===== config.mk =====
export PLATFORM = asap7
export DESIGN_NAME = hc_debounce
export DESIGN_NICKNAME = d
export VERILOG_FILES = /design/src/rtl/hc_pkg.sv /design/src/rtl/hc_db_bit.sv /design/src/rtl/hc_debounce.sv
export SDC_FILE = /design/constraint.sdc
export NUM_CORES = 1
export LEC_CHECK = 0
export BUFFER_PORTS_ARGS = -buffer_cell BUFx2_ASAP7_75t_R
export CAP_MARGIN = 10
export CORE_UTILIZATION = 55
export CORNER = TC
export DETAILED_ROUTE_END_ITERATION = 10
export PLACE_DENSITY_LB_ADDON = 0.1
export SETUP_SLACK_MARGIN = 20.0
export SYNTH_ARGS = -nofsm -noshare
export SYNTH_HDL_FRONTEND = slang
export SYNTH_SLANG_ARGS = --single-unit

===== constraint.sdc =====
# times in ps, capacitances in fF
create_clock -name CLK -period 680 [get_ports CLK]
set_input_delay 102 -clock CLK [delete_from_list [all_inputs] [get_ports CLK]]
set_output_delay 102 -clock CLK [all_outputs]
set_load 1 [all_outputs]

===== src/rtl/hc_pkg.sv =====
// Shared constants and channel state type for the hc_debounce input stage.
package hc_pkg;

    localparam int unsigned HC_NCH       = 8;
    localparam int unsigned HC_DB_CYCLES = 50000;
    localparam int unsigned HC_CNT_W     = 16;

    typedef enum logic {
        IDLE  = 1'b0,
        COUNT = 1'b1
    } hc_state_t;

endpackage


===== src/rtl/hc_db_bit.sv =====
// One debounce channel: 2-flop synchroniser, stability counter and IDLE/COUNT FSM.
// Optional change flag (chg) exists only when HC_DEBOUNCE_EDGE_EN is defined.
module hc_db_bit
    import hc_pkg::*;
#(
    parameter int unsigned DB_CYCLES = HC_DB_CYCLES,
    parameter int unsigned CNT_W     = HC_CNT_W
) (
    input  logic clk,
    input  logic rst,
    input  logic raw,
`ifdef HC_DEBOUNCE_EDGE_EN
    output logic chg,
`endif
    output logic level
);

    localparam logic [CNT_W-1:0] LAST = CNT_W'(DB_CYCLES - 1);

    logic             s1, s2;
    hc_state_t        state_q, state_d;
    logic [CNT_W-1:0] cnt_q, cnt_d;
    logic             level_q, level_d;

    always_ff @(posedge clk or posedge rst) begin
        if (rst) begin
            s1      <= 1'b0;
            s2      <= 1'b0;
            state_q <= IDLE;
            cnt_q   <= '0;
            level_q <= 1'b0;
        end else begin
            s1      <= raw;
            s2      <= s1;
            state_q <= state_d;
            cnt_q   <= cnt_d;
            level_q <= level_d;
        end
    end

    // A single-cycle threshold skips COUNT and copies s2 straight from IDLE.
    always_comb begin
        state_d = state_q;
        cnt_d   = cnt_q;
        level_d = level_q;
        case (state_q)
            IDLE: begin
                if (s2 != level_q) begin
                    if (DB_CYCLES == 1) begin
                        level_d = s2;
                    end else begin
                        state_d = COUNT;
                        cnt_d   = CNT_W'(1);
                    end
                end
            end
            COUNT: begin
                if (s2 == level_q) begin
                    state_d = IDLE;
                    cnt_d   = '0;
                end else if (cnt_q == LAST) begin
                    state_d = IDLE;
                    cnt_d   = '0;
                    level_d = s2;
                end else begin
                    cnt_d = cnt_q + CNT_W'(1);
                end
            end
        endcase
    end

    assign level = level_q;

`ifdef HC_DEBOUNCE_EDGE_EN
    always_ff @(posedge clk or posedge rst) begin
        if (rst) begin
            chg <= 1'b0;
        end else begin
            chg <= (level_d != level_q);
        end
    end
`endif

endmodule


===== src/rtl/hc_debounce.sv =====
// Eight independent debounce channels feeding the quad OR stage A/B inputs.
// EDGE change-pulse port present only when HC_DEBOUNCE_EDGE_EN is defined.
module hc_debounce
    import hc_pkg::*;
#(
    parameter int unsigned DB_CYCLES = HC_DB_CYCLES,
    parameter int unsigned CNT_W     = HC_CNT_W
) (
    input  logic       CLK,
    input  logic       RST,
    input  logic [4:1] RAW_A,
    input  logic [4:1] RAW_B,
    output logic [4:1] A,
    output logic [4:1] B
`ifdef HC_DEBOUNCE_EDGE_EN
    ,
    output logic [7:0] EDGE
`endif
);

    logic [HC_NCH-1:0] raw_all;
    logic [HC_NCH-1:0] level_all;
`ifdef HC_DEBOUNCE_EDGE_EN
    logic [HC_NCH-1:0] chg_all;
`endif

    // Bits [3:0] carry A[4:1], bits [7:4] carry B[4:1].
    assign raw_all = {RAW_B, RAW_A};

    for (genvar i = 0; i < HC_NCH; i++) begin : g_ch
        hc_db_bit #(
            .DB_CYCLES(DB_CYCLES),
            .CNT_W    (CNT_W)
        ) u_bit (
            .clk  (CLK),
            .rst  (RST),
            .raw  (raw_all[i]),
`ifdef HC_DEBOUNCE_EDGE_EN
            .chg  (chg_all[i]),
`endif
            .level(level_all[i])
        );
    end

    assign A = level_all[3:0];
    assign B = level_all[7:4];

`ifdef HC_DEBOUNCE_EDGE_EN
    assign EDGE = chg_all;
`endif

endmodule

# After elaboration in Yosys (flattened, before gate mapping)
# Cells that the tools add are included.
[word_totals] reg_bits=160 inputBits=10 output_inout_bits=8 elab_cells=168
[op_classes] addsub=8 n_eq_ne=32 muxes=64 bitwise=16 reduce_logical=8
[op_table] cell="two-way mux 16 bit" count=24
[op_table] cell="one-hot mux 16 bit (2 select lines)" count=8
[op_table] cell="adder 16 x 1 -> 16 bit (second input constant)" count=8
[op_table] cell="== test 16 bit (second input constant)" count=8
[op_table] cell="two-way mux 1 bit" count=24
[op_table] cell="AND reduction 3 bit" count=8
[op_table] cell="inequality test 2 x 1 -> 1 bit (second input constant)" count=8
[op_table] cell="inverter 1 bit" count=16
[op_table] cell="one-hot mux 1 bit (2 select lines)" count=8
[op_table] cell="== test 1 bit" count=8
[op_table] cell="inequality test 1 bit" count=8

# Logic depth before layout (Yosys ltp)
# Gate-level depths: netlist of the first run.
[depth] depth_word=4 depth_mapped=8 ltp_nobuf=5

# Hierarchy
# A second synthesis of the first run with hierarchy kept.
[unflattened] cells_unflattened=800 area_unflattened_um2=120.722
[modules_own_cells] module="hc_db_bit" instances=8 cells_per_inst=100 area_each_um2=15.090 seq_area_each_um2=7.582

# Worst setup path before layout of the first run
# OpenSTA, ideal clock, no wires.
[synth_timing] kind="register -> register" start="reg g_ch[6].u_bit.cnt_q[4]" end="reg g_ch[6].u_bit.cnt_q[15]" setup_time_ps=28.6 arrival_time_ps=311.2 t_required_ps=651.4 setup_slack_ps=340.2 path_stages_with_launch=6 path_buffers=0 synth_period_minus_slack_ps=339.8 cell_sequence="DFFASRHQNx1 OR5x1 OR5x1 OR5x1 OR4x1 OAI21x1"
[synth_between] elab_chain_cells=4 elab_cells_between_ends=5 classes_between="1 x add/sub; 1 x eq/ne; 3 x mux"
[synth_lines] item="from (decl)" line_no="hc_db_bit.sv:22" rtl="logic [CNT_W-1:0] cnt_q, cnt_d;"
[synth_lines] item="from (signal assigned)" line_no="hc_db_bit.sv:36" rtl="cnt_q <= cnt_d;"
[synth_lines] item="adder 16 x 1 -> 16 bit / == test 16 bit (equally long branches)" line_no="hc_db_bit.sv:66, hc_db_bit.sv:61"
[synth_lines] item="two-way mux 16 bit (*)" line_no="hc_db_bit.sv:61" rtl="end else if (cnt_q == LAST) begin"
[synth_lines] item="two-way mux 16 bit (*)" line_no="hc_db_bit.sv:58" rtl="if (s2 == level_q) begin"
[synth_lines] item="one-hot mux 16 bit (2 select lines) (*)" line_no="hc_db_bit.sv:46" rtl="case (state_q)"
# Mark *: on every way between the ends. The rest lies on a longest branch, timed or not.
# A chain may end at the register's enable or synchronous reset.

# Worst setup path after layout of the first run
[layout_timing] start="reg g_ch[6].u_bit.cnt_q[0]" end="reg g_ch[6].u_bit.cnt_q[15]"
# The elaborated chain is that of the path after synthesis.

==> results_dict.tcl, run 1 <==
set metrics [dict create \
    synth-seq-cells 160 \
    port_buffers 17 \
    cts_resized 0 \
    viasPerCell 7.11 \
    drt_iter0_drc 206 \
    cp_max_fo 7 \
    start_util_pct 55.9 \
    setup_viol 0 \
    max_freq_mhz 2800 \
    hold_slack_ps 17.5 \
    clk_latency_ps 84 \
    grt_pass1_vias 7771 \
    drc 0 \
    ys_types 30 \
    critPathLaunchType "flip-flop" \
    nets 1087 \
    final_cell_count_no_fill 1202 \
    numCtsBuffers 17 \
    dpl.hpwl_um 1330 \
    slew_violations 0 \
    worst_ep_arrival_time_ps 419 \
    hold_path.class "in2reg" \
    synth_top_area_share_pct 47.0 \
    grt_pass1_wl_um 3420 \
    postCtsHoldBufs 0 \
    p_leak_nw 95.2 \
    synth_flop_cell "DFFASRHQNx1" \
    coreArea_um2 231 \
    required_ps 742 \
    dp_cells 1170 \
    die_w_um 17.3 \
    post-cts-setup-buffers 0 \
    yosys-top-cells-area "DFFASRHQNx1 47%, AO21x1 6.9%, INVx1 4.7%" \
    synth_top_area_cell "DFFASRHQNx1" \
    placed_cell_area_um2 137 \
    clkSinkCount 160 \
    io_pins 18 \
    ant_nets 0 \
    synth_most_common_cell "DFFASRHQNx1" \
    drtPass1Iterations 6 \
    power.density_nw_per_um2 3470 \
    wirelength_um 1960 \
    slew_headroom_pct 18.1 \
    synth_area_um2 129 \
    die_height_um 17.3 \
    synth-seq-area-share_pct 47.0 \
    gr-total-overflow 0 \
    grt_max_degree 106 \
    ir_worst_vdd_v 0.00181 \
    postSynthCellCount 925 \
    clkTransAtPathRegs_ps 18 \
    tightestPinTransition_ps 262 \
    clockBufferDepth 2 \
    postSynthAreaPerCell_um2 0.140 \
    globalplace.congestion 0.545 \
    routedWlPerCell_um 1.63 \
    area.growth.synth_to_final_pct 10.4 \
    ys_warn_count 1 \
    grt_usage_pct 8.17 \
    hold_violations 0 \
    netlist_top_cells_count "160 x DFFASRHQNx1, 138 x INVx1, 102 x AO21x1" \
    fin_ws_ps 323 \
    final.setup_skew_ps 6.35 \
    vias 8547 \
    tns_ps 0 \
    max-cap-violations 0 \
    dieArea_um2 300 \
    clockRootBuffer "BUFx4" \
    synthArstFlopShare_pct 100 \
    rsz0062_at_grt "no" \
    row_count 56 \
    drive_above_1_share_pct 15.9 \
    h-tree-depth 4 \
    timing.final.crit_share_pct 52.5 \
    status "finished clean" \
    place_worst_setup_slack_ps 325 \
    end_kind "flip-flop" \
    fin_area_um2 142 \
    critical_path_class "reg2reg" \
    cts_tree "built" \
    antennaDiodeCount 0 \
    min_period_ps 357 \
]
## sequential cells by signal, indices dropped and copies added, names as in the netlist
signal and flops:
g_ch.u_bit.s1 8, g_ch.u_bit.level 8, g_ch.u_bit.state_q 8, g_ch.u_bit.cnt_q 128
g_ch.u_bit.s2 8
## per-stage QoR
| step | utilization, % | power, mW |
|---|---|---|
| final | 61.7 | 0.494 |
| after global routing | 61.7 | 0.512 |
| after CTS | 61.7 | 0.499 |
| after detailed placement | 59.5 | 0.260 |
| after global placement | 59.5 | 0.259 |
| after floorplan | - | 0.255 |
## final cells by class
type	instances	area, um^2
sequential	160	60.7
multi-input combinational	582	59.1
timing repair buffer	18	1.39
inverter	138	6.08
fill	1277	88.6
tie	160	7.00
clock buffer	22	4.07
tap	112	3.27
clock inverter	10	0.948
## metal layers
layer / part of all wire [%] / track usage [%] / routed length, um / up-vias
M2: 42 / 20.5 / 827 / 4816
M4: 6.3 / 2.09 / 123 / 16
M5: 1.1 / 1.25 / 21 / 0
M7: 0 / 0 / 0 / -
M3: 50 / 16.4 / 983 / 342
M1: - / - / - / 3373
M6: 0 / 0 / 0 / 0
## placed cells by master (no fill, tap or decap), types with 17 or more instances in the layout
cell type    instances
AND3x1              25
NAND2x1             43
NOR2x1              48
INVx1              137
AO32x1              20
AO21x1             102
OR2x2               31
OR4x1               48
OAI21x1             42
TIEHIx1            160
OA21x2              51
BUFx10              17
AOI21x1             18
BUFx2               19
OR5x1               26
OR3x1               45
DFFASRHQNx1        160
## power by group
part           switching [mW]  internal (mW)  leakage, nW  total [mW]
sequential             0.0143          0.182         23.9       0.196
clock                   0.109          0.129         7.10       0.239
combinational          0.0360         0.0235         64.2      0.0595
total                   0.160          0.335         95.2       0.494
## cells by family (layout without fill, tap and decap cells)
group	Yosys count	count (layout)	share of synthesized area [%]
simple gates	300	300	21.8
compound gates	266	266	22.0
buf+inv	182	188	7.22
flops	160	160	47.0
xor+xnor	16	16	1.99
other cells	1	160	0.0339
## worst paths after layout
kind                                              from                 endpoint  slack [ps]  cells after the start
max in group asynchronous                          RST   g_ch[2].u_bit.cnt_q[7]         456                      3
worst min-delay path                          RAW_B[1]         g_ch[4].u_bit.s1          18                      1
worst max register to register  g_ch[6].u_bit.cnt_q[0]  g_ch[6].u_bit.cnt_q[15]         323                      5
worst max-delay path            g_ch[6].u_bit.cnt_q[0]  g_ch[6].u_bit.cnt_q[15]         323                      5
min in group asynchronous                          RST      g_ch[6].u_bit.level          68                      2
worst min register to register        g_ch[0].u_bit.s1         g_ch[0].u_bit.s2          43                      1
## worst max-delay path: stages, from the launching register on
cell,delay [ps]
DFFASRHQNx1,86
OR5x1,69
OR5x1,67
OR5x1,58
OR4x1,44
OAI21x1,10
Power figures use the tool's default switching activity.
==> inputs of run 2 (changes only) <==
==> constraint.sdc (replaced) <==
# times in ps, capacitances in fF
create_clock -name CLK -period 350 [get_ports CLK]
set_input_delay 52.5 -clock CLK [delete_from_list [all_inputs] [get_ports CLK]]
set_output_delay 52.5 -clock CLK [all_outputs]
set_load 1 [all_outputs]
==> results_dict.tcl, run 2 (synthesis gave the netlist of run 1 again) <==
set metrics [dict create \
    hold_path.class "in2reg" \
    place_worst_setup_slack_ps 28.2 \
    area.growth.synth_to_final_pct 13.2 \
    h-tree-depth 4 \
    dp_cells 1193 \
    critPathLaunchType "flip-flop" \
    tightestPinTransition_ps 176 \
    swShare_pct 31.6 \
    vias 8783 \
    grt_max_degree 111 \
    clkTransAtPathRegs_ps 16 \
    slew_headroom_pct 45.1 \
    final_cell_count_no_fill 1248 \
    critical_path_class "reg2reg" \
    power_switching_mw 0.305 \
    p_seq_share_pct 38.6 \
    drc 0 \
    clkSinkCount 160 \
    drive_above_1_share_pct 19.4 \
    top_register "g_ch.u_bit.cnt_q" \
    layout_common_cells "160 x DFFASRHQNx1, 160 x TIEHIx1, 137 x INVx1, 102 x AO21x1, 51 x OA21x2" \
    slew_violations 0 \
    globalplace.congestion 0.532 \
    routedWlPerCell_um 1.62 \
    clockBufferDepth 2 \
    reg2reg_slack_ps 29 \
    ant_nets 0 \
    rsz0062_at_grt "no" \
    power.density_nw_per_um2 6610 \
    hold_violations 0 \
    coreArea_um2 231 \
    finish.utilization_pct 63.2 \
    drt_iter0_drc 255 \
    status "finished clean" \
    die_w_um 17.3 \
    numCtsBuffers 17 \
    cts_tree "built" \
    cp_max_fo 10 \
    grt_pass1_vias 7983 \
    io_pins 18 \
    hp-start "RAW_A[2]" \
    setup_viol 0 \
    hold_end "g_ch[1].u_bit.s1" \
    clockPowerShare_pct 46.8 \
    worst_ep_arrival_time_ps 385 \
    tns_ps 0 \
    pwr-share-comb_pct 14.5 \
    grt_usage_pct 8.47 \
    clockRootBuffer "BUFx4" \
    antennaDiodeCount 0 \
    max_freq_mhz 3120 \
    max-cap-violations 0 \
    r2r-end "g_ch[7].u_bit.cnt_q[12]" \
    ir_worst_vdd_v 0.00301 \
    drtPass1Iterations 4 \
    min_path_cells 3 \
    route.m3.wl_um 1020 \
    rr_startpoint "g_ch[7].u_bit.cnt_q[3]" \
    p_leak_nw 100 \
    required_ps 415 \
    min_period_ps 321 \
    start_util_pct 55.9 \
    wirelength_um 2020 \
    viasPerCell 7.04 \
    gr-total-overflow 0 \
    wl_m4_um 137 \
    grt_pass1_wl_um 3510 \
    die_height_um 17.3 \
    dieArea_um2 300 \
    ff2ff_path_depth 5 \
    row_count 56 \
    internal-power_mw 0.661 \
    timing.final.crit_share_pct 91.6 \
    fin_ws_ps 29.4 \
    final.setup_skew_ps 6.14 \
    nets 1134 \
    largest_reg_flops 128 \
    dpl.hpwl_um 1380 \
    clk_latency_ps 84 \
    port_buffers 17 \
    wl_m2_um 834 \
    hold_slack_ps 6.16 \
    end_kind "flip-flop" \
]
[run 2: cell count changes in the layout (fill, tap and decap cells not counted)]
cell    before  now
BUFx2       19   44
BUFx3        0   23
INVx3        3    5
INVx6        3    1
BUFx10      17   18
BUFx6f       1    0
INVx4        3    2
INVx5        2    1
OR5x1       26   25
OR5x2        0    1
[run 2: layer usage]
layer | part of all wire (%) | GRT usage (%)
M7 | 0 | 0
M4 | 6.8 | 1.80
M6 | 0 | 0
M2 | 41 | 21.2
M3 | 51 | 16.9
M5 | 1.2 | 1.77
[run 2: layout make-up]
class	count	area [um^2]
Clock buffer	23	4.14
Clock inverter	8	0.671
Fill cell	1261	85.0
Inverter	138	6.08
Multi-Input combinational cell	582	59.1
Sequential cell	160	60.7
Tap cell	112	3.27
Tie cell	160	7.00
Timing Repair Buffer	65	5.21
[run 2: power by group through the flow]
stage                     Sequential, mW  Combinational (mW)  Clock [mW]
after detailed placement           0.381               0.135           0
after global routing               0.375               0.149       0.477
after floorplan                    0.384               0.112           0
final                              0.373               0.140       0.453
after global placement             0.381               0.134           0
after CTS                          0.373               0.139       0.460
[run 2: through the flow]
| step | power, mW | cell area, um^2 |
|---|---|---|
| 2_1_floorplan | 0.496 | 136 |
| 3_3_place_gp | 0.515 | 140 |
| 3_5_place_dp | 0.516 | 140 |
| 4_1_cts | 0.972 | 146 |
| 5_1_grt | 1.00 | 146 |
| 6_report | 0.966 | 146 |
[run 2: what timing repair did]
item,in CTS,in global routing
hold buffers,19,5
setup endpoints to repair,0,1
hold endpoints to repair,8,7
gates resized for setup,0,1
setup buffers,0,0
[run 2: how the worst max path moves through the flow]
stage	from	endpoint	slack (ps)	cells past startpoint
after global placement	g_ch[7].u_bit.cnt_q[1]	g_ch[7].u_bit.cnt_q[12]	33	5
after detailed placement	g_ch[7].u_bit.cnt_q[1]	g_ch[7].u_bit.cnt_q[12]	28	5
final	g_ch[7].u_bit.cnt_q[3]	g_ch[7].u_bit.cnt_q[12]	29	5
after global routing	g_ch[7].u_bit.cnt_q[3]	g_ch[7].u_bit.cnt_q[12]	22	5
after floorplan	g_ch[6].u_bit.cnt_q[0]	g_ch[6].u_bit.cnt_q[15]	12	6
after CTS	g_ch[7].u_bit.cnt_q[3]	g_ch[7].u_bit.cnt_q[12]	26	5
[run 2: critical path, stage by stage (launching register included)]
cell         delay (ps)
DFFASRHQNx1          68
OR4x1                58
OR5x2                77
OR4x1                46
XNOR2x2              31
OA21x2               21
==> inputs of run 3 (changes only) <==
--- a/config.mk
+++ b/config.mk
@@ -7,7 +7,7 @@
 export LEC_CHECK = 0
 export BUFFER_PORTS_ARGS = -buffer_cell BUFx2_ASAP7_75t_R
 export CAP_MARGIN = 10
-export CORE_UTILIZATION = 55
+export CORE_UTILIZATION = 50
 export CORNER = TC
 export DETAILED_ROUTE_END_ITERATION = 10
 export PLACE_DENSITY_LB_ADDON = 0.1
==> results_dict.tcl, run 3 (synthesis gave the netlist of run 1 again) <==
set metrics [dict create \
    timing.final.crit_share_pct 91.9 \
    routedWlPerCell_um 1.62 \
    setup_viol 0 \
    tightestPinTransition_ps 142 \
    swShare_pct 31.1 \
    fin_area_um2 147 \
    io_pins 18 \
    grt_pass1_wl_um 3470 \
    min_period_ps 322 \
    grt_max_degree 60 \
    clockRootBuffer "BUFx4" \
    critical_path_class "reg2reg" \
    route.m3.wl_um 1020 \
    r2r-end "g_ch[7].u_bit.cnt_q[12]" \
    clk_latency_ps 85 \
    ant_nets 0 \
    placed_cell_area_um2 140 \
    grt_usage_pct 7.78 \
    drc 0 \
    wirelength_um 2040 \
    required_ps 415 \
    dieArea_um2 326 \
    nets 1137 \
    top_register "g_ch.u_bit.cnt_q" \
    numCtsBuffers 17 \
    slew_headroom_pct 55.6 \
    cts_tree "built" \
    ff2ff_path_depth 5 \
    area.growth.synth_to_final_pct 13.8 \
    hold_violations 0 \
    internal-power_mw 0.675 \
    status "finished clean" \
    grt_pass1_vias 7808 \
    power.density_nw_per_um2 6670 \
    pwr-share-comb_pct 13.9 \
    port_buffers 17 \
    die_height_um 18.1 \
    wl_m4_um 109 \
    rsz0062_at_grt "no" \
    drive_above_1_share_pct 19.5 \
    tns_ps 0 \
    dpl.hpwl_um 1400 \
    antennaDiodeCount 0 \
    wl_m2_um 886 \
    coreArea_um2 255 \
    ir_worst_vdd_v 0.00295 \
    row_count 59 \
    reg2reg_slack_ps 28 \
    largest_reg_flops 128 \
    gr-total-overflow 0 \
    final.setup_skew_ps 6.44 \
    end_kind "flip-flop" \
    clockPowerShare_pct 47.8 \
    drtPass1Iterations 4 \
    h-tree-depth 4 \
    p_leak_nw 101 \
    post-cts-setup-buffers 0 \
    die_w_um 18.1 \
    clkSinkCount 160 \
    layout_common_cells "160 x DFFASRHQNx1, 160 x TIEHIx1, 137 x INVx1, 102 x AO21x1, 51 x OA21x2" \
    rr_startpoint "g_ch[7].u_bit.cnt_q[1]" \
    max-cap-violations 0 \
    power_switching_mw 0.305 \
    hold_path.class "in2async" \
    max_freq_mhz 3110 \
    clkTransAtPathRegs_ps 16 \
    vias 8779 \
    viasPerCell 6.99 \
    cp_max_fo 10 \
    worst_ep_arrival_time_ps 386 \
    slew_violations 0 \
    critPathLaunchType "flip-flop" \
    drt_iter0_drc 196 \
    clockBufferDepth 2 \
    globalplace.congestion 0.509 \
    start_util_pct 50.5 \
    p_seq_share_pct 38.2 \
]
==> run 3: metrics by stage <==
stage	hold WS, ps	cells	worst slack [ps]	total power [mW]	utilization, %
global placement	47.0	1201	32.1	0.513	54.8
detailed placement	47.5	1201	28.1	0.514	54.8
finish	12.1	1256	28.4	0.980	57.5
CTS	0.0593	1251	24.7	0.986	57.4
floorplan	42.1	1084	12.4	0.496	-
global route	12.3	1256	20.8	1.01	57.5
==> run 3: worst max path at each step <==
stage | endpoint | slack, ps | from
finish | g_ch[7].u_bit.cnt_q[12] | 28 | g_ch[7].u_bit.cnt_q[1]
global route | g_ch[7].u_bit.cnt_q[12] | 21 | g_ch[7].u_bit.cnt_q[1]
CTS | g_ch[7].u_bit.cnt_q[12] | 25 | g_ch[7].u_bit.cnt_q[1]
detailed placement | g_ch[7].u_bit.cnt_q[12] | 28 | g_ch[7].u_bit.cnt_q[1]
global placement | g_ch[7].u_bit.cnt_q[12] | 32 | g_ch[7].u_bit.cnt_q[1]
floorplan | g_ch[6].u_bit.cnt_q[15] | 12 | g_ch[6].u_bit.cnt_q[0]
==> run 3: what timing repair did <==
item                       4_1_cts  5_1_grt
setup endpoints to repair        0        1
hold buffers                    20        5
hold endpoints to repair        36        5
gates resized for setup          0        1
==> run 3: critical path, stage by stage (launching register included) <==
cell and delay, ps:
DFFASRHQNx1 69, OR4x1 58, OR5x2 77, OR4x1 46, XNOR2x2 31, OA21x2 21
==> run 3: final cells by class <==
cell class                      instances  area [um^2]
Multi-Input combinational cell        582         59.1
Tap cell                              118         3.44
Clock buffer                           24         4.40
Tie cell                              160         7.00
Sequential cell                       160         60.7
Timing Repair Buffer                   68         5.51
Inverter                              138         6.08
Fill cell                            1383          109
Clock inverter                          6        0.758
==> run 3: layer usage <==
| metal | vias to the layer above | part of all wire (%) | GRT usage (%) |
|---|---|---|---|
| M7 | - | 0 | 0 |
| M3 | 291 | 50 | 15.3 |
| M1 | 3471 | - | - |
| M6 | 0 | 0 | 0 |
| M5 | 0 | 1.2 | 1.58 |
| M4 | 23 | 5.4 | 1.76 |
| M2 | 4994 | 44 | 19.7 |
==> run 3: power groups by stage <==
stage / registers (mW) / logic [mW] / clock network (mW)
floorplan: 0.384 / 0.112 / 0
global placement: 0.383 / 0.131 / 0
detailed placement: 0.382 / 0.132 / 0
CTS: 0.375 / 0.135 / 0.476
global route: 0.376 / 0.145 / 0.492
finish: 0.375 / 0.137 / 0.468
